## config.mk

```make
export PLATFORM = ihp-sg13g2
export DESIGN_NAME = x64_ser
export DESIGN_NICKNAME = d
export VERILOG_FILES = /design/src/rtl/x64_ser.sv
export SDC_FILE = /design/constraint.sdc
export NUM_CORES = 1
export LEC_CHECK = 0
export ABC_AREA = 1
export BUFFER_PORTS_ARGS = -buffer_cell sg13g2_buf_4
export CAP_MARGIN = 30
export CORE_ASPECT_RATIO = 0.7
export CORE_MARGIN = 20
export CORE_UTILIZATION = 52
export DETAILED_ROUTE_END_ITERATION = 10
export PLACE_DENSITY_LB_ADDON = 0.08
export RECOVER_POWER = 50
export SETUP_SLACK_MARGIN = 0.05
export SLEW_MARGIN = 10
export SYNTH_ARGS = -nofsm -noshare
export SYNTH_HDL_FRONTEND = slang
export SYNTH_SLANG_ARGS = --single-unit
```

## constraint.sdc

```tcl
create_clock -name clk -period 1.16 [get_ports clk]
set_clock_uncertainty 0.2 [all_clocks]
set_input_delay 0 -clock clk [delete_from_list [all_inputs] [get_ports clk]]
set_output_delay 0 -clock clk [all_outputs]
set_load 0.03 [all_outputs]
```

## src/rtl/x64_ser.sv

```systemverilog
// x64_ser: serializes a 64-bit word pair {b,a} into a free-running frame of bytes, MSB of b first.
// Optional build macro X64_SER_CHECKSUM_EN appends an XOR checksum slot (17-slot frame).
module x64_ser #(
  parameter int HALF_W = 64,
  parameter int BYTE_W = 8,
`ifdef X64_SER_CHECKSUM_EN
  localparam int SLOTS = 2 * HALF_W / BYTE_W + 1,
`else
  localparam int SLOTS = 2 * HALF_W / BYTE_W,
`endif
  localparam int CNT_W = $clog2(SLOTS)
) (
  input  logic              clk,
  input  logic              rst,
  input  logic [HALF_W-1:0] data_i_a,
  input  logic [HALF_W-1:0] data_i_b,
  input  logic              in_valid,
  output logic              in_ready,
  output logic [BYTE_W-1:0] data_o,
  output logic              byte_valid,
  output logic              frame_start,
  output logic              frame_done,
  output logic [CNT_W-1:0]  cnt
);

  localparam int PAIR_W = 2 * HALF_W;
  localparam int SREG_W = SLOTS * BYTE_W;
  localparam logic [CNT_W-1:0] LAST = CNT_W'(SLOTS - 1);

  localparam logic IDLE_FRAME = 1'b0;
  localparam logic DATA_FRAME = 1'b1;

  logic [SREG_W-1:0] sreg;
  logic [SREG_W-1:0] load_val;
  logic [HALF_W-1:0] hold_a;
  logic [HALF_W-1:0] hold_b;
  logic              hold_full;
  logic              armed;
  logic              state;
  logic              load_now;
  logic              accept;

`ifdef X64_SER_CHECKSUM_EN
  function automatic logic [BYTE_W-1:0] xor_bytes(input logic [PAIR_W-1:0] p);
    logic [BYTE_W-1:0] x;
    x = '0;
    for (int unsigned i = 0; i < PAIR_W / BYTE_W; i++)
      x ^= p[i*BYTE_W +: BYTE_W];
    return x;
  endfunction
`endif

  assign load_now   = armed && (cnt == LAST);
  assign in_ready   = !hold_full || load_now;
  assign accept     = in_valid && in_ready;
  assign data_o     = sreg[SREG_W-1 -: BYTE_W];
  assign byte_valid = (state == DATA_FRAME);

  always_comb begin
    load_val = '0;
    if (hold_full) begin
`ifdef X64_SER_CHECKSUM_EN
      load_val = {hold_b, hold_a, xor_bytes({hold_b, hold_a})};
`else
      load_val = {hold_b, hold_a};
`endif
    end
  end

  // The first edge after reset release opens slot 0 without advancing cnt,
  // so every frame, including the first, begins with frame_start.
  always_ff @(posedge clk or negedge rst) begin
    if (!rst) begin
      cnt         <= '0;
      sreg        <= '0;
      hold_a      <= '0;
      hold_b      <= '0;
      hold_full   <= 1'b0;
      armed       <= 1'b0;
      state       <= IDLE_FRAME;
      frame_start <= 1'b0;
      frame_done  <= 1'b0;
    end else begin
      if (accept) begin
        hold_a    <= data_i_a;
        hold_b    <= data_i_b;
        hold_full <= 1'b1;
      end else if (load_now) begin
        hold_full <= 1'b0;
      end

      if (!armed) begin
        armed       <= 1'b1;
        frame_start <= 1'b1;
        frame_done  <= 1'b0;
      end else if (load_now) begin
        cnt         <= '0;
        sreg        <= load_val;
        state       <= hold_full ? DATA_FRAME : IDLE_FRAME;
        frame_start <= 1'b1;
        frame_done  <= (state == DATA_FRAME);
      end else begin
        cnt         <= cnt + CNT_W'(1);
        sreg        <= sreg << BYTE_W;
        frame_start <= 1'b0;
        frame_done  <= 1'b0;
      end
    end
  end

endmodule
```

## ihp-sg13g2_excerpts/config.mk

```make
# Some lines of ihp-sg13g2/config.mk
# The design's config.mk overrides what is set with ?=.
export DONT_USE_CELLS += \
sg13g2_lgcp_1 \
sg13g2_sighold \
sg13g2_slgcp_1 \
sg13g2_dfrbp_2
export MIN_ROUTING_LAYER    ?= Metal2
export MAX_ROUTING_LAYER    ?= Metal5
```

## ihp-sg13g2_excerpts/tech.lef

```lef
# Some lines of ihp-sg13g2/lef/sg13g2_tech.lef
LAYER Metal2
  TYPE ROUTING ;
  DIRECTION VERTICAL ;
  PITCH 0.48 ;
  WIDTH 0.20 ;
END Metal2
LAYER Metal3
  TYPE ROUTING ;
  DIRECTION HORIZONTAL ;
  PITCH 0.42 ;
  WIDTH 0.20 ;
END Metal3
LAYER Metal4
  TYPE ROUTING ;
  DIRECTION VERTICAL ;
  PITCH 0.48 ;
  WIDTH 0.20 ;
END Metal4
LAYER Metal5
  TYPE ROUTING ;
  DIRECTION HORIZONTAL ;
  PITCH 0.42 ;
  WIDTH 0.20 ;
END Metal5
# Some lines of ihp-sg13g2/lef/sg13g2_stdcell.lef
SITE CoreSite
  CLASS CORE ;
  SIZE 0.48 BY 3.78 ;
END CoreSite
```

## ihp-sg13g2_excerpts/setRC.tcl

```tcl
# Some lines of ihp-sg13g2/setRC.tcl
# kohm/um and pF/um, for estimates until the routed wires are extracted.
set_layer_rc -layer Metal2 -resistance 2.53519E-03 -capacitance 1.69121E-04
set_layer_rc -layer Metal3 -resistance 1.54329E-03 -capacitance 1.82832E-04
set_layer_rc -layer Metal4 -resistance 6.31424E-04 -capacitance 1.66454E-04
set_layer_rc -layer Metal5 -resistance 6.84051E-04 -capacitance 8.57431E-05
set_wire_rc -signal -resistance 2.07259E-03 -capacitance 1.73072E-04
set_wire_rc -clock -resistance 2.48603E-03 -capacitance 1.44812E-04
```

## ihp-sg13g2_excerpts/cells.lib

```liberty
/* Parts of the Liberty data used for synthesis and timing (excerpt, values as in the source).
   Cells: for some kinds of gate, the type with the most instances after synthesis of the first run.
   Some cells of the worst setup path after layout of the first run are included. Delay tables are
   given for some arcs of that path. Everything else is left out. */
/* ihp-sg13g2/lib/sg13g2_stdcell_typ_1p20V_25C.lib */
library (sg13g2_stdcell_typ_1p20V_25C) {
  delay_model : table_lookup;
  capacitive_load_unit (1,pf);
  leakage_power_unit : "1pW";
  time_unit : "1ns";
  voltage_unit : "1V";
  nom_temperature : 25;
  nom_voltage : 1.2;
  operating_conditions (sg13g2_stdcell_typ_1p20V_25C) {
    process : 1;
    temperature : 25;
    voltage : 1.2;
  }
  lu_table_template (TIMING_DELAY_7x7ds1) {
    variable_1 : input_net_transition;
    variable_2 : total_output_net_capacitance;
  }
  cell (sg13g2_a21oi_1) {
    area : 9.072;
    cell_leakage_power : 114.477;
    pin (Y) {
      direction : "output";
      function : "!((A1*A2)+B1)";
      max_capacitance : 0.3;
    }
    pin (A1) {
      direction : "input";
      capacitance : 0.00301392;
    }
    pin (A2) {
      direction : "input";
      capacitance : 0.00304949;
    }
    pin (B1) {
      direction : "input";
      capacitance : 0.00287829;
    }
  }
  cell (sg13g2_buf_1) {
    area : 7.2576;
    cell_leakage_power : 110.317;
    pin (X) {
      direction : "output";
      function : "A";
      max_capacitance : 0.3;
      timing () {
        related_pin : "A";
        timing_sense : positive_unate;
        timing_type : combinational;
        cell_rise (TIMING_DELAY_7x7ds1) {
          index_1 ("0.0186, 0.0966, 0.174, 0.3294, 0.6408, 1.263, 2.5074");
          index_2 ("0.001, 0.0234, 0.039, 0.0648, 0.108, 0.18, 0.3");
          values ( \
            "0.0497009, 0.115315, 0.158891, 0.230819, 0.350969, 0.551218, 0.884669", \
            "0.0829743, 0.149228, 0.192875, 0.26469, 0.385024, 0.585176, 0.91895", \
            "0.103788, 0.170779, 0.214343, 0.286279, 0.406452, 0.606907, 0.940268", \
            "0.132908, 0.202704, 0.246186, 0.317797, 0.437829, 0.63809, 0.971759", \
            "0.172056, 0.249008, 0.292117, 0.363637, 0.483223, 0.683356, 1.01661", \
            "0.224761, 0.315172, 0.358203, 0.429152, 0.5489, 0.747993, 1.08054", \
            "0.295565, 0.406667, 0.45348, 0.525325, 0.64542, 0.845755, 1.1786" \
          );
        }
      }
    }
    pin (A) {
      direction : "input";
      capacitance : 0.00226339;
    }
  }
  cell (sg13g2_dfrbpq_1) {
    area : 48.9888;
    cell_leakage_power : 510.516;
    pin (Q) {
      direction : "output";
      function : "IQ";
      max_capacitance : 0.3;
    }
    pin (CLK) {
      direction : "input";
      capacitance : 0.00276968;
    }
    pin (D) {
      direction : "input";
      capacitance : 0.00141962;
    }
    pin (RESET_B) {
      direction : "input";
      capacitance : 0.00508666;
    }
    ff (IQ,IQN) {
      clear : "RESET_B'";
      clocked_on : "CLK";
      next_state : "D";
    }
  }
  cell (sg13g2_nand2_1) {
    area : 7.2576;
    cell_leakage_power : 81.2456;
    pin (Y) {
      direction : "output";
      function : "!(A*B)";
      max_capacitance : 0.3;
    }
    pin (A) {
      direction : "input";
      capacitance : 0.00288593;
    }
    pin (B) {
      direction : "input";
      capacitance : 0.00297812;
    }
  }
  cell (sg13g2_nand4_1) {
    area : 10.8864;
    pin (Y) {
      direction : "output";
      function : "!(A*B*C*D)";
      max_capacitance : 0.3;
      timing () {
        related_pin : "A";
        timing_sense : negative_unate;
        timing_type : combinational;
        cell_fall (TIMING_DELAY_7x7ds1) {
          index_1 ("0.0186, 0.0966, 0.174, 0.3294, 0.6408, 1.263, 2.5074");
          index_2 ("0.001, 0.0234, 0.039, 0.0648, 0.108, 0.18, 0.3");
          values ( \
            "0.0571422, 0.23621, 0.358715, 0.560983, 0.899797, 1.46363, 2.40448", \
            "0.0832838, 0.269501, 0.392465, 0.595222, 0.934148, 1.49842, 2.43911", \
            "0.101703, 0.302745, 0.426483, 0.629321, 0.968394, 1.53301, 2.47339", \
            "0.128065, 0.362824, 0.492718, 0.69756, 1.03638, 1.60097, 2.54196", \
            "0.166688, 0.458366, 0.607765, 0.829731, 1.17673, 1.74079, 2.68016", \
            "0.222943, 0.598115, 0.783269, 1.04512, 1.43144, 2.02012, 2.9652", \
            "0.306275, 0.798252, 1.03454, 1.36326, 1.83016, 2.50546, 3.51282" \
          );
        }
      }
    }
    pin (A) {
      direction : "input";
      capacitance : 0.00287103;
    }
    pin (B) {
      direction : "input";
      capacitance : 0.00301034;
    }
    pin (C) {
      direction : "input";
      capacitance : 0.00302907;
    }
    pin (D) {
      direction : "input";
      capacitance : 0.00299934;
    }
  }
  cell (sg13g2_nor2_1) {
    area : 7.2576;
    cell_leakage_power : 82.9235;
    pin (Y) {
      direction : "output";
      function : "!(A+B)";
      max_capacitance : 0.3;
    }
    pin (A) {
      direction : "input";
      capacitance : 0.00304068;
    }
    pin (B) {
      direction : "input";
      capacitance : 0.00291906;
    }
  }
}
```

# [Yosys cells after proc, flatten, opt, wreduce, memory -nomap -nowiden]
# Index checks and enable logic that the tools add are counted.
[totals] ff_bits=265 out_inout_bits=16
[classes] eq_ne=1 muxes=10 addsub=1 n_reduce_logical=6
[op_table] operator="128-bit 2-to-1 mux" n=2
[op_table] operator="1-bit 2-to-1 mux" n=7
[op_table] operator="4-bit by 1-bit adder with 4-bit output (second input constant)" n=1
[op_table] operator="4-bit equality test (second input constant)" n=1
[op_table] operator="4-bit 2-to-1 mux" n=1
[op_table] operator="1-bit logical AND" n=2
[op_table] operator="2-bit AND reduction" n=1
[op_table] operator="2-bit nonzero test" n=1
[op_table] operator="1-bit zero test" n=1
[op_table] operator="1-bit logical OR" n=1

# [Logic depth before layout (Yosys ltp)]
# Gate-level depths: netlist of the first run.
[logic_depth] word_depth=5 ltp_mapped=11 ltp_nobuf=7

# [Worst setup path before layout of the first run]
# OpenSTA, ideal clock, no wires.
[synth_timing] path_kind="reg2reg" startpoint="register cnt[0]" endpoint="register hold_a[55]" required_time_ns=0.840 setup_time_ns=0.120 path_buffers=3 path_slack_ns=-0.245 stages_incl_launch_ff=10 t_arrival_ns=1.085 cell_sequence="dfrbpq_1 -> nand2_1 -> nor2b_2 -> buf_2 -> nand2_2 -> nand2_2 -> buf_8 -> buf_1 -> nand3_1 -> nand2_1"
[synth_via] elab_chain_len=4
[synth_lines] element="start: declaration" line_no="23" rtl="output logic [CNT_W-1:0] cnt"
[synth_lines] element="start signal: assignment" line_no="103" rtl="cnt <= cnt + CNT_W'(1);"
[synth_lines] element="4-bit equality test" line_no="53" rtl="assign load_now = armed && (cnt == LAST);"
[synth_lines] element="1-bit logical AND" line_no="53"
[synth_lines] element="1-bit logical OR" line_no="54" rtl="assign in_ready = !hold_full || load_now;"
[synth_lines] element="named net in_ready" line_no="18" rtl="output logic in_ready,"
[synth_lines] element="1-bit logical AND" line_no="55" rtl="assign accept = in_valid && in_ready;"
[synth_lines] element="end signal: assignment" line_no="85" rtl="hold_a <= data_i_a;"
[synth_lines] element="end: declaration" line_no="35" rtl="logic [HALF_W-1:0] hold_a;"
# The timed path passes the listed nets, and every way through them passes these cells.
# A chain may end at the register's enable or synchronous reset.

# [Worst setup path in the final report of the first run]
[layout_timing] startpoint="register cnt[1]" endpoint="register sreg[76]"
[layout_via] elab_chain_len=3
[layout_lines] element="4-bit equality test" line_no="53"
[layout_lines] element="1-bit logical AND" line_no="53"
[layout_lines] element="128-bit 2-to-1 mux" line_no="96" rtl="end else if (load_now) begin"
[layout_lines] element="end signal: assignment" line_no="98" rtl="sreg <= load_val;"
[layout_lines] element="end signal: assignment" line_no="104" rtl="sreg <= sreg << BYTE_W;"
[layout_lines] element="end: declaration" line_no="33" rtl="logic [SREG_W-1:0] sreg;"
# No other way between the ends.

# [The excerpt's cells in the synthesized netlist of the first run]
[synth_cell_usage] cell_type="nand2_1" n=269 total_area_um2=1952.3
[synth_cell_usage] cell_type="dfrbpq_1" n=265 total_area_um2=12982.0
[synth_cell_usage] cell_type="a21oi_1" n=242 total_area_um2=2195.4
[synth_cell_usage] cell_type="nor2_1" n=121 total_area_um2=878.2
[synth_cell_usage] cell_type="nand4_1" n=120 total_area_um2=1306.4
[synth_cell_usage] cell_type="buf_1" n=104 total_area_um2=754.8
[synth_cell_usage] cell_type="other types (12)" n=190 total_area_um2=1819.8
[synth_cell_usage] cell_type="all cells" n=1311 total_area_um2=21888.9

# [Cell delays on the worst setup path of the routed design of the first run]
# Extracted parasitics: loads include the wires, and delays are computed at the effective capacitance, not at the whole load.
[layout_launch] path_kind="reg2reg" launch_clk_at_ns=0.2981
[layout_path_arcs] cell_type="dfrbpq_2" pins="CLK to Q" edge_in_out="rise to rise" wire_delay_in_ns=0.0000 input_slew_ns=0.0250 output_load_pF=0.0104 arc_delay_ns=0.1853 out_arrival_ns=0.4834
[layout_path_arcs] cell_type="nand2_2" pins="B to Y" edge_in_out="rise to fall" wire_delay_in_ns=0.0001 input_slew_ns=0.0355 output_load_pF=0.0114 arc_delay_ns=0.0619 out_arrival_ns=0.5455
[layout_path_arcs] cell_type="nor2b_2" pins="A to Y" edge_in_out="fall to rise" wire_delay_in_ns=0.0001 input_slew_ns=0.0469 output_load_pF=0.0094 arc_delay_ns=0.0642 out_arrival_ns=0.6098
[layout_path_arcs] cell_type="buf_2" pins="A to X" edge_in_out="rise to rise" wire_delay_in_ns=0.0000 input_slew_ns=0.0591 output_load_pF=0.0106 arc_delay_ns=0.0903 out_arrival_ns=0.7002
[layout_path_arcs] cell_type="buf_8" pins="A to X" edge_in_out="rise to rise" wire_delay_in_ns=0.0001 input_slew_ns=0.0340 output_load_pF=0.0414 arc_delay_ns=0.0789 out_arrival_ns=0.7792
[layout_path_arcs] cell_type="buf_1" pins="A to X" edge_in_out="rise to rise" wire_delay_in_ns=0.0008 input_slew_ns=0.0333 output_load_pF=0.0102 arc_delay_ns=0.0828 out_arrival_ns=0.8628
[layout_path_arcs] cell_type="buf_8" pins="A to X" edge_in_out="rise to rise" wire_delay_in_ns=0.0001 input_slew_ns=0.0500 output_load_pF=0.0195 arc_delay_ns=0.0783 out_arrival_ns=0.9411
[layout_path_arcs] cell_type="buf_16" pins="A to X" edge_in_out="rise to rise" wire_delay_in_ns=0.0002 input_slew_ns=0.0243 output_load_pF=0.0666 arc_delay_ns=0.0713 out_arrival_ns=1.0127
[layout_path_arcs] cell_type="buf_16" pins="A to X" edge_in_out="rise to rise" wire_delay_in_ns=0.0002 input_slew_ns=0.0296 output_load_pF=0.0269 arc_delay_ns=0.0664 out_arrival_ns=1.0792
[layout_path_arcs] cell_type="nand4_1" pins="A to Y" edge_in_out="rise to fall" wire_delay_in_ns=0.0006 input_slew_ns=0.0210 output_load_pF=0.0077 arc_delay_ns=0.1119 out_arrival_ns=1.1917
[layout_path_arcs] cell_type="a21oi_1" pins="A1 to Y" edge_in_out="fall to rise" wire_delay_in_ns=0.0001 input_slew_ns=0.1187 output_load_pF=0.0084 arc_delay_ns=0.1236 out_arrival_ns=1.3154
[layout_path_end] t_arrival_ns=1.3155 required_time_ns=1.1176 path_slack_ns=-0.1979

==> results of run 1 <==
## worst max-delay path, delay by kind of cell (launching register included)
| kind | cells | cell delay (ns) |
|---|---|---|
| buffers and inverters | 6 | 0.47 |
| AND/OR/NAND/NOR | 3 | 0.23 |
| flip-flops | 1 | 0.19 |
| AO/OA/AOI/OAI | 1 | 0.12 |
## synth_stat cells
library cell	count	area share
buf_8	3	0.0032
nor2b_2	1	0.00058
nand4_1	120	0.060
a21oi_1	242	0.10
nor2_1	121	0.040
buf_1	104	0.034
inv_1	11	0.0027
nand3_1	128	0.053
xor2_1	2	0.0013
buf_4	13	0.0086
dfrbpq_1	265	0.59
nor2b_1	3	0.0012
nand2_2	3	0.0015
buf_2	16	0.0066
a21o_1	1	0.00058
nand2_1	269	0.089
tiehi	1	0.00033
o21ai_1	8	0.0033
## sequential cells by signal (all words and copies together) (netlist names)
| name | count |
|---|---|
| frame_done | 1 |
| hold_full | 1 |
| cnt | 4 |
| hold_a | 64 |
| byte_valid | 1 |
| hold_b | 64 |
| frame_start | 1 |
| sreg | 128 |
| armed | 1 |
## logic make-up (layout without fill, tap and decap cells)
group,count (synthesis),in the layout,share of synthesized area
other,1,1,0.000332
AND/OR/NAND/NOR,645,645,0.245
AO/OA/AOI/OAI,251,251,0.104
buffers and inverters,147,692,0.0557
XOR/XNOR,2,2,0.00133
flip-flops,265,265,0.593
## final cells by class
| type | count | area (um^2) |
|---|---|---|
| tie cells | 1 | 7.26 |
| repair buffers | 630 | 10400 |
| multi-input cells | 898 | 8510 |
| fillers | 1223 | 6620 |
| clock inverters | 1 | 5.44 |
| flip-flops and latches | 265 | 13000 |
| clock buffers | 50 | 2070 |
| inverters | 11 | 72.6 |
## where the power goes
part | switching (mW) | internal (mW)
logic | 5.26 | 6.65
clock network | 2.85 | 5.69
registers | 1.82 | 17.4
total | 9.93 | 29.7
## metrics by stage
step | area, um^2 | util
2_1_floorplan | 22000 | -
3_3_place_gp | 26400 | 0.648
3_5_place_dp | 26400 | 0.648
4_1_cts | 33200 | 0.815
5_1_grt | 34100 | 0.837
6_report | 34100 | 0.837
## what timing repair did
item / in CTS / in global routing
gates resized for setup: 275 / 177
setup buffers: 31 / 19
endpoints found under the setup margin: 257 / 261
pin swaps: 55 / 38
gates cloned: 0 / 0
hold buffers: 130 / 0
hold endpoints to repair: 196 / 0
## per-layer routing
layer | track usage | share of wire | vias to the layer above
Metal5 | 0 | 0.000069 | -
Metal3 | 0.191 | 0.44 | 401
Metal2 | 0.288 | 0.52 | 5632
Metal4 | 0.00165 | 0.041 | 2
Metal1 | - | - | 5812
## worst min path at each step
stage	from	end	cells past startpoint
after floorplan	rst	armed$_DFF_PN0_	0
after global placement	data_i_a[53]	hold_a[53]$_DFFE_PN0P_	3
after detailed placement	data_i_a[53]	hold_a[53]$_DFFE_PN0P_	3
after CTS	data_i_a[61]	hold_a[61]$_DFFE_PN0P_	4
after global routing	data_i_b[57]	hold_b[57]$_DFFE_PN0P_	4
final	data_i_a[23]	hold_a[23]$_DFFE_PN0P_	4
==> impl_metrics.py, run 1 <==
metrics = {
    "place": {
        "gp_congestion": 0.525,
        "place_ws_ns": -0.216,
        "dp_hpwl_um": 37000,
        "port_buffers": 146,
        "dpl.cell_count": 1633,
    },
    "setup_path": {
        "r2r_setup_slack_ns": -0.20,
        "path_class": "flip-flop to flip-flop",
        "r2r-end": "sreg[76]$_DFFE_PN0P_",
        "cp-end-kind": "flip-flop",
        "crit_end": "sreg[76]$_DFFE_PN0P_",
        "path_cells": "nand2_2, nor2b_2, buf_2, buf_8, buf_1, buf_8, buf_16, buf_16, nand4_1, a21oi_1",
        "critPathLaunch": "cnt[1]$_DFFE_PN0P_",
        "r2r-start": "cnt[1]$_DFFE_PN0P_",
        "slowest_stage": "dfrbpq_2",
        "slowest_delay_ns": 0.19,
        "cp_max_fo": 6,
        "arrival_ns": 1.32,
        "worstSetupStartpointType": "flip-flop",
        "critPathRequiredTime_ns": 1.12,
        "reg2reg_depth": 10,
    },
    "synthesis": {
        "ys_ff_latch": 265,
        "synth_warnings": 1,
        "synth_area_per_cell_um2": 16.7,
        "synthCells": 1311,
        "synth_area_um2": 21900,
        "synth_cell_type_count": 18,
        "synthesis.nets": 1442,
        "seq_area_frac_synth": 0.593,
    },
    "layout": {
        "areaGrowthSynthToFinish_pct": 55.8,
        "antennaDiodeCount": 0,
        "nets": 1981,
        "drive_gt1_frac": 0.341,
        "layout_common_cells": "261 x dfrbpq_1, 223 x a21oi_1, 203 x nand2_2",
        "final_common_cell": "dfrbpq_1",
        "layout.cells.non_filler": 1856,
    },
    "floorplan": {
        "die_area_um2": 60400,
        "core_um2": 40700,
        "initial_core_util": 0.538,
        "num_io_pins": 147,
        "rows": 44,
        "die_w_um": 285,
        "taps": 0,
        "chipHeight_um": 212,
    },
    "global_route": {
        "grt_pass1_wl_um": 84600,
        "grt_antenna_before_repair": 0,
        "grt_pass1_vias": 12100,
        "grt_max_degree": 9,
        "grt.total_usage": 0.118,
        "overflow": 0,
    },
    "timing": {
        "setup_viol": 377,
        "finalWorstSetupSlack_ns": -0.198,
        "max_freq_mhz": 736,
        "maxSlewHeadroom": 0.898,
        "rsz0062_at_grt": "yes",
        "whs_ns": 0.0546,
        "hold_viol_final": 0,
        "period_needed_ns": 1.36,
        "period_share": 1.17,
        "drv_fanout": 0,
        "worst_pin_slew_ns": 0.255,
        "fin_tns_setup_ns": -37.22,
        "slew_violations": 0,
    },
    "detailed_routing": {
        "wl_metal4_um": 2380,
        "post-route-drc-count": 0,
        "metal2_length_um": 30400,
        "via_count": 11800,
        "route.metal3.wl_um": 25400,
        "wl_per_cell_um": 31.3,
        "routed_wl_um": 58200,
        "drt_iter0_drc": 793,
        "firstDrtPassIters": 4,
        "postRouteAntennaNets": 0,
        "via_per_inst": 6.38,
    },
    "power_and_ir_drop": {
        "power.total_mw": 39.7,
        "power.density_nw_per_um2": 1160,
        "vdd_drop_max_uv": 50800,
        "power.leakage_nw": 845,
    },
    "status": {
        "status": "finished, violations left",
        "violations": "setup timing",
    },
    "flow_run": {
        "drv_cap": 0,
    },
    "clocking": {
        "cts_buffers": 43,
        "cts_sinks": 265,
        "cts_buffer_depth": 3,
        "cts_tree": "built",
        "insertion_delay_ns": 0.30,
        "clkTransAtPathRegs_ns": 0.03,
        "ctsHtreeMaxLevel": 3,
        "clk_root_buffer_cell": "buf_8",
    },
    "worst_hold_path": {
        "hold_class": "input pin to flip-flop",
    },
}
(Power assumes the default switching activity.)
==> run 2, diff against run 1 <==
--- a/config.mk
+++ b/config.mk
@@ -5,11 +5,10 @@
 export SDC_FILE = /design/constraint.sdc
 export NUM_CORES = 1
 export LEC_CHECK = 0
-export ABC_AREA = 1
 export BUFFER_PORTS_ARGS = -buffer_cell sg13g2_buf_4
 export CAP_MARGIN = 30
 export CORE_ASPECT_RATIO = 0.7
-export CORE_MARGIN = 20
+export CORE_MARGIN = 22
 export CORE_UTILIZATION = 52
 export DETAILED_ROUTE_END_ITERATION = 10
 export PLACE_DENSITY_LB_ADDON = 0.08
==> impl_metrics.py, run 2 <==
metrics = {
    "status": {
        "status": "finished, violations left",
        "violations": "setup timing",
    },
    "setup_path": {
        "worstSetupStartpointType": "flip-flop",
        "crit_end": "hold_b[1]$_DFFE_PN0P_",
        "reg2reg_depth": 7,
        "critPathLaunch": "cnt[1]$_DFFE_PN0P_",
        "arrival_ns": 1.36,
        "cp-end-kind": "flip-flop",
        "critPathRequiredTime_ns": 1.14,
        "path_class": "flip-flop to flip-flop",
        "r2r_setup_slack_ns": -0.22,
        "cp_max_fo": 8,
        "r2r-start": "cnt[1]$_DFFE_PN0P_",
        "r2r-end": "hold_b[1]$_DFFE_PN0P_",
    },
    "place": {
        "dpl.cell_count": 1289,
        "place_area_um2": 24800,
        "port_buffers": 146,
        "dp_hpwl_um": 31200,
        "gp_congestion": 0.524,
        "place_ws_ns": -0.196,
    },
    "power_and_ir_drop": {
        "power.density_nw_per_um2": 1130,
        "power.total_mw": 35.0,
        "power.leakage_nw": 943,
        "vdd_drop_max_uv": 18300,
    },
    "layout": {
        "layout.cells.non_filler": 1502,
        "final_core_util": 0.771,
        "layout_common_cells": "261 x dfrbpq_1, 156 x buf_4, 130 x dlygate4sd3_1",
        "largest_reg_flops": 128,
        "antennaDiodeCount": 0,
        "stdcell_area_um2": 31000,
        "areaGrowthSynthToFinish_pct": 45.0,
        "final_common_cell": "dfrbpq_1",
        "top_regs": "sreg x128, hold_a x64, hold_b x64",
        "drive_gt1_frac": 0.241,
        "nets": 1627,
        "top_register": "sreg",
    },
    "clocking": {
        "cts_buffers": 43,
        "clkTransAtPathRegs_ns": 0.03,
        "clk_root_buffer_cell": "buf_8",
        "ctsHtreeMaxLevel": 3,
        "cts_tree": "built",
        "cts_buffer_depth": 3,
        "insertion_delay_ns": 0.31,
        "cts_sinks": 265,
    },
    "worst_hold_path": {
        "hold_class": "input pin to flip-flop",
        "hp-start": "in_valid",
    },
    "timing": {
        "hold_viol_final": 0,
        "worst_pin_slew_ns": 0.268,
        "drv_fanout": 0,
        "period_share": 1.19,
        "period_needed_ns": 1.38,
        "rsz0062_at_grt": "yes",
        "finalWorstSetupSlack_ns": -0.222,
        "max_freq_mhz": 724,
        "maxSlewHeadroom": 0.893,
        "setup_viol": 334,
        "slew_violations": 0,
        "whs_ns": 0.0553,
        "fin_tns_setup_ns": -36.08,
    },
    "global_route": {
        "overflow": 0,
        "grt_antenna_before_repair": 0,
        "grt_pass1_wl_um": 67900,
        "grt.total_usage": 0.0944,
        "grt_pass1_vias": 9801,
        "grt_max_degree": 9,
    },
    "floorplan": {
        "core_um2": 40200,
        "die_w_um": 286,
        "chipHeight_um": 214,
        "initial_core_util": 0.532,
        "rows": 44,
        "die_area_um2": 61200,
        "num_io_pins": 147,
        "taps": 0,
    },
    "detailed_routing": {
        "via_count": 8992,
        "via_per_inst": 5.99,
        "wl_per_cell_um": 29.2,
        "post-route-drc-count": 0,
        "postRouteAntennaNets": 0,
        "firstDrtPassIters": 4,
        "drt_iter0_drc": 482,
        "routed_wl_um": 43900,
    },
    "synthesis": {
        "seq_area_frac_synth": 0.607,
        "ys_ff_latch": 265,
        "yosysMostFrequentCell": "dfrbpq_1",
        "synth_cell_type_count": 24,
        "synth_area_per_cell_um2": 21.2,
        "synth_warnings": 1,
        "synth_area_leaders": "dfrbpq_1 61%, mux2_1 11%, a22oi_1 5.4%",
        "synth_top_cell_by_area": "dfrbpq_1",
        "synthTopCellsByCount": "265 x dfrbpq_1, 128 x mux2_1, 123 x nand2_1",
        "synth_area_um2": 21400,
        "ys.flop_type": "dfrbpq_1",
        "synth_top_area_frac": 0.607,
        "synthCells": 1008,
        "synthesis.nets": 1139,
    },
    "flow_run": {
        "drv_cap": 0,
    },
}
[run 2: cell count changes after synthesis, sizes merged, moves of 12 or more]
cell	before	now
mux2	0	128
nor2	121	12
a21oi	242	0
a22oi	0	106
a221oi	0	12
buf	136	95
nand3	128	115
and2	0	109
nand4	120	1
nand2	272	123
[run 2: cells by family (layout without fill, tap and decap cells)]
kind of cell / Yosys count / in the layout / share of synthesized area
xor gates and xnor gates: 4 / 4 / 0.00271
muxes: 128 / 128 / 0.109
and+or+nand+nor: 372 / 372 / 0.147
DFF: 265 / 265 / 0.607
other: 1 / 1 / 0.000339
buffers and inverters: 109 / 603 / 0.0664
AOI/OAI and AO/OA: 129 / 129 / 0.0683
[run 2: worst min-delay path by stage]
| stage | to | slack (ns) | cells after the start |
|---|---|---|---|
| after floorplan | armed$_DFF_PN0_ | -0.10 | 0 |
| final | hold_full$_DFFE_PN0P_ | 0.06 | 3 |
| after global routing | hold_a[5]$_DFFE_PN0P_ | 0.03 | 3 |
| after global placement | hold_full$_DFFE_PN0P_ | -0.02 | 2 |
| after detailed placement | hold_full$_DFFE_PN0P_ | -0.02 | 2 |
| after CTS | hold_a[12]$_DFFE_PN0P_ | 0.03 | 3 |
[run 2: area by class of cell]
cell class	instances	area, um^2
flip-flops and latches	265	13000
tie cells	1	7.26
multi-input cells	633	6990
clock buffers	50	2070
clock inverters	1	5.44
inverters	14	87.1
repair buffers	538	8880
fillers	1431	9200
[run 2: where the power goes]
| group | internal [mW] | switching [mW] |
|---|---|---|
| registers | 17.6 | 1.42 |
| clock network | 5.68 | 2.75 |
| logic | 4.65 | 2.84 |
| total | 28.0 | 7.01 |
[run 2: worst max-delay path: stages (launching register included)]
cell	delay, ns
dfrbpq_2	0.19
nand3_1	0.13
o21ai_1	0.16
buf_2	0.13
buf_8	0.10
buf_16	0.10
buf_16	0.08
mux2_1	0.16
[run 2: routing by layer]
| metal | wire length, um | global-route usage | vias to the layer above | part of all wire |
|---|---|---|---|---|
| Metal3 | 20100 | 0.158 | 126 | 0.46 |
| Metal5 | 0 | 0 | - | 0 |
| Metal2 | 23000 | 0.226 | 4127 | 0.52 |
| Metal1 | - | - | 4739 | - |
| Metal4 | 761 | 0.00122 | 0 | 0.017 |
[run 2: timing repair]
item / 4_1_cts / 5_1_grt
endpoints found under the setup margin: 261 / 271
pin swaps: 73 / 114
hold buffers: 130 / 0
endpoints found under the hold margin: 183 / 0
setup buffers: 28 / 7
gates resized for setup: 139 / 58
==> run 3, diff against run 2 <==
==> constraint.sdc (replaced) <==
create_clock -name clk -period 1.15 [get_ports clk]
set_clock_uncertainty 0.2 [all_clocks]
set_input_delay 0 -clock clk [delete_from_list [all_inputs] [get_ports clk]]
set_output_delay 0 -clock clk [all_outputs]
set_load 0.03 [all_outputs]
==> impl_metrics.py, run 3 (synthesis results as in run 2) <==
metrics = {
    "floorplan": {
        "initial_core_util": 0.532,
        "num_io_pins": 147,
        "core_um2": 40200,
        "taps": 0,
        "die_area_um2": 61200,
        "rows": 44,
        "die_w_um": 286,
        "chipHeight_um": 214,
    },
    "clocking": {
        "cts_sinks": 265,
        "clk_root_buffer_cell": "buf_8",
        "cts_buffer_depth": 3,
        "ctsHtreeMaxLevel": 3,
        "insertion_delay_ns": 0.31,
        "cts_buffers": 43,
        "clkTransAtPathRegs_ns": 0.03,
        "cts_tree": "built",
    },
    "status": {
        "violations": "setup timing",
        "status": "finished, violations left",
    },
    "flow_run": {
        "drv_cap": 0,
    },
    "layout": {
        "drive_gt1_frac": 0.248,
        "final_core_util": 0.784,
        "fillers": 1414,
        "largest_reg_flops": 128,
        "areaGrowthSynthToFinish_pct": 47.5,
        "final_common_cell": "dfrbpq_1",
        "top_register": "sreg",
        "antennaDiodeCount": 0,
        "top_regs": "sreg x128, hold_a x64, hold_b x64",
        "nets": 1618,
        "stdcell_area_um2": 31600,
        "layout_common_cells": "259 x dfrbpq_1, 154 x buf_4, 130 x dlygate4sd3_1",
    },
    "detailed_routing": {
        "routed_wl_um": 44800,
        "via_count": 8978,
        "postRouteAntennaNets": 0,
        "metal2_length_um": 23500,
        "wl_per_cell_um": 30.0,
        "wl_metal4_um": 643,
        "drt_iter0_drc": 298,
        "route.metal3.wl_um": 20600,
        "via_per_inst": 6.01,
        "firstDrtPassIters": 4,
        "post-route-drc-count": 0,
    },
    "timing": {
        "period_needed_ns": 1.45,
        "fin_tns_setup_ns": -56.37,
        "setup_viol": 319,
        "maxSlewHeadroom": 0.889,
        "rsz0062_at_grt": "yes",
        "max_freq_mhz": 687,
        "period_share": 1.27,
        "hold_viol_final": 0,
        "slew_violations": 0,
        "worst_pin_slew_ns": 0.279,
        "finalWorstSetupSlack_ns": -0.305,
        "drv_fanout": 0,
    },
    "global_route": {
        "grt_antenna_before_repair": 0,
        "overflow": 0,
        "grt_pass1_wl_um": 66900,
        "grt_pass1_vias": 9791,
        "grt_max_degree": 9,
        "grt.total_usage": 0.0930,
    },
    "worst_hold_path": {
        "hold_class": "input pin to flip-flop",
        "whs_path_depth": 3,
        "hp-start": "data_i_b[50]",
        "min_to": "hold_b[50]$_DFFE_PN0P_",
    },
    "power_and_ir_drop": {
        "power.density_nw_per_um2": 1140,
        "power.leakage_nw": 925,
        "vdd_drop_max_uv": 18200,
    },
    "setup_path": {
        "worstSetupStartpointType": "flip-flop",
        "cp-end-kind": "flip-flop",
        "reg2reg_depth": 9,
        "r2r-end": "sreg[71]$_DFFE_PN0P_",
        "arrival_ns": 1.44,
        "cp_max_fo": 6,
        "path_class": "flip-flop to flip-flop",
        "r2r_setup_slack_ns": -0.30,
        "critPathRequiredTime_ns": 1.14,
        "r2r-start": "cnt[0]$_DFFE_PN0P_",
    },
    "place": {
        "gp_congestion": 0.527,
        "place_area_um2": 25000,
        "port_buffers": 146,
        "dp_hpwl_um": 30800,
    },
}
-- run 3: repair_timing --
item,4_1_cts,5_1_grt
endpoints found under the hold margin,196,0
pin swaps,36,168
hold buffers,130,0
setup buffers,25,26
endpoints found under the setup margin,262,263
resized for setup,126,72
-- run 3: how the worst max path moves through the flow --
stage,start,end,cells after the start
CTS,armed$_DFF_PN0_,in_ready,6
global route,armed$_DFF_PN0_,hold_a[35]$_DFFE_PN0P_,7
finish,cnt[0]$_DFFE_PN0P_,sreg[71]$_DFFE_PN0P_,9
floorplan,cnt[3]$_DFFE_PN0P_,hold_b[46]$_DFFE_PN0P_,7
global placement,cnt[1]$_DFFE_PN0P_,sreg[37]$_DFFE_PN0P_,7
detailed placement,cnt[1]$_DFFE_PN0P_,sreg[6]$_DFFE_PN0P_,6
-- run 3: power by group --
part	switching [mW]	internal, mW	total [mW]
combinational	2.98	5.37	8.35
sequential	1.47	17.8	19.3
clock	2.76	5.73	8.49
-- run 3: cell type report --
type	count	area, um^2	share of cell area
Sequential cell	265	13000	0.412
Multi-Input combinational cell	633	7000	0.222
Tie cell	1	7.26	0.000230
Inverter	14	81.6	0.00259
Clock inverter	1	5.44	0.000173
Clock buffer	50	2070	0.0657
Timing Repair Buffer	529	9400	0.298
-- run 3: critical path, cell delays in order (launching register included) --
cell	delay, ns
dfrbpq_2	0.19
buf_8	0.07
buf_8	0.06
nand4_1	0.19
buf_8	0.17
buf_8	0.09
buf_16	0.07
buf_16	0.07
a22oi_1	0.13
nand2_1	0.08
-- run 3: through the flow --
step	worst slack, ns	hold slack, ns	cells	power, mW
CTS	-0.162	0.0305	1474	35.4
finish	-0.305	0.0618	1493	36.1
floorplan	-0.101	-0.103	1008	23.0
global placement	-0.182	-0.00556	1271	25.5
global route	-0.350	0.0309	1493	37.4
detailed placement	-0.207	-0.00504	1271	25.6
-- run 3: metal layers --
metal	vias up	global-route usage	part of all wire
Metal5	-	0	0
Metal4	0	0.000501	0.014
Metal1	4699	-	-
Metal3	118	0.158	0.46
Metal2	4161	0.221	0.53
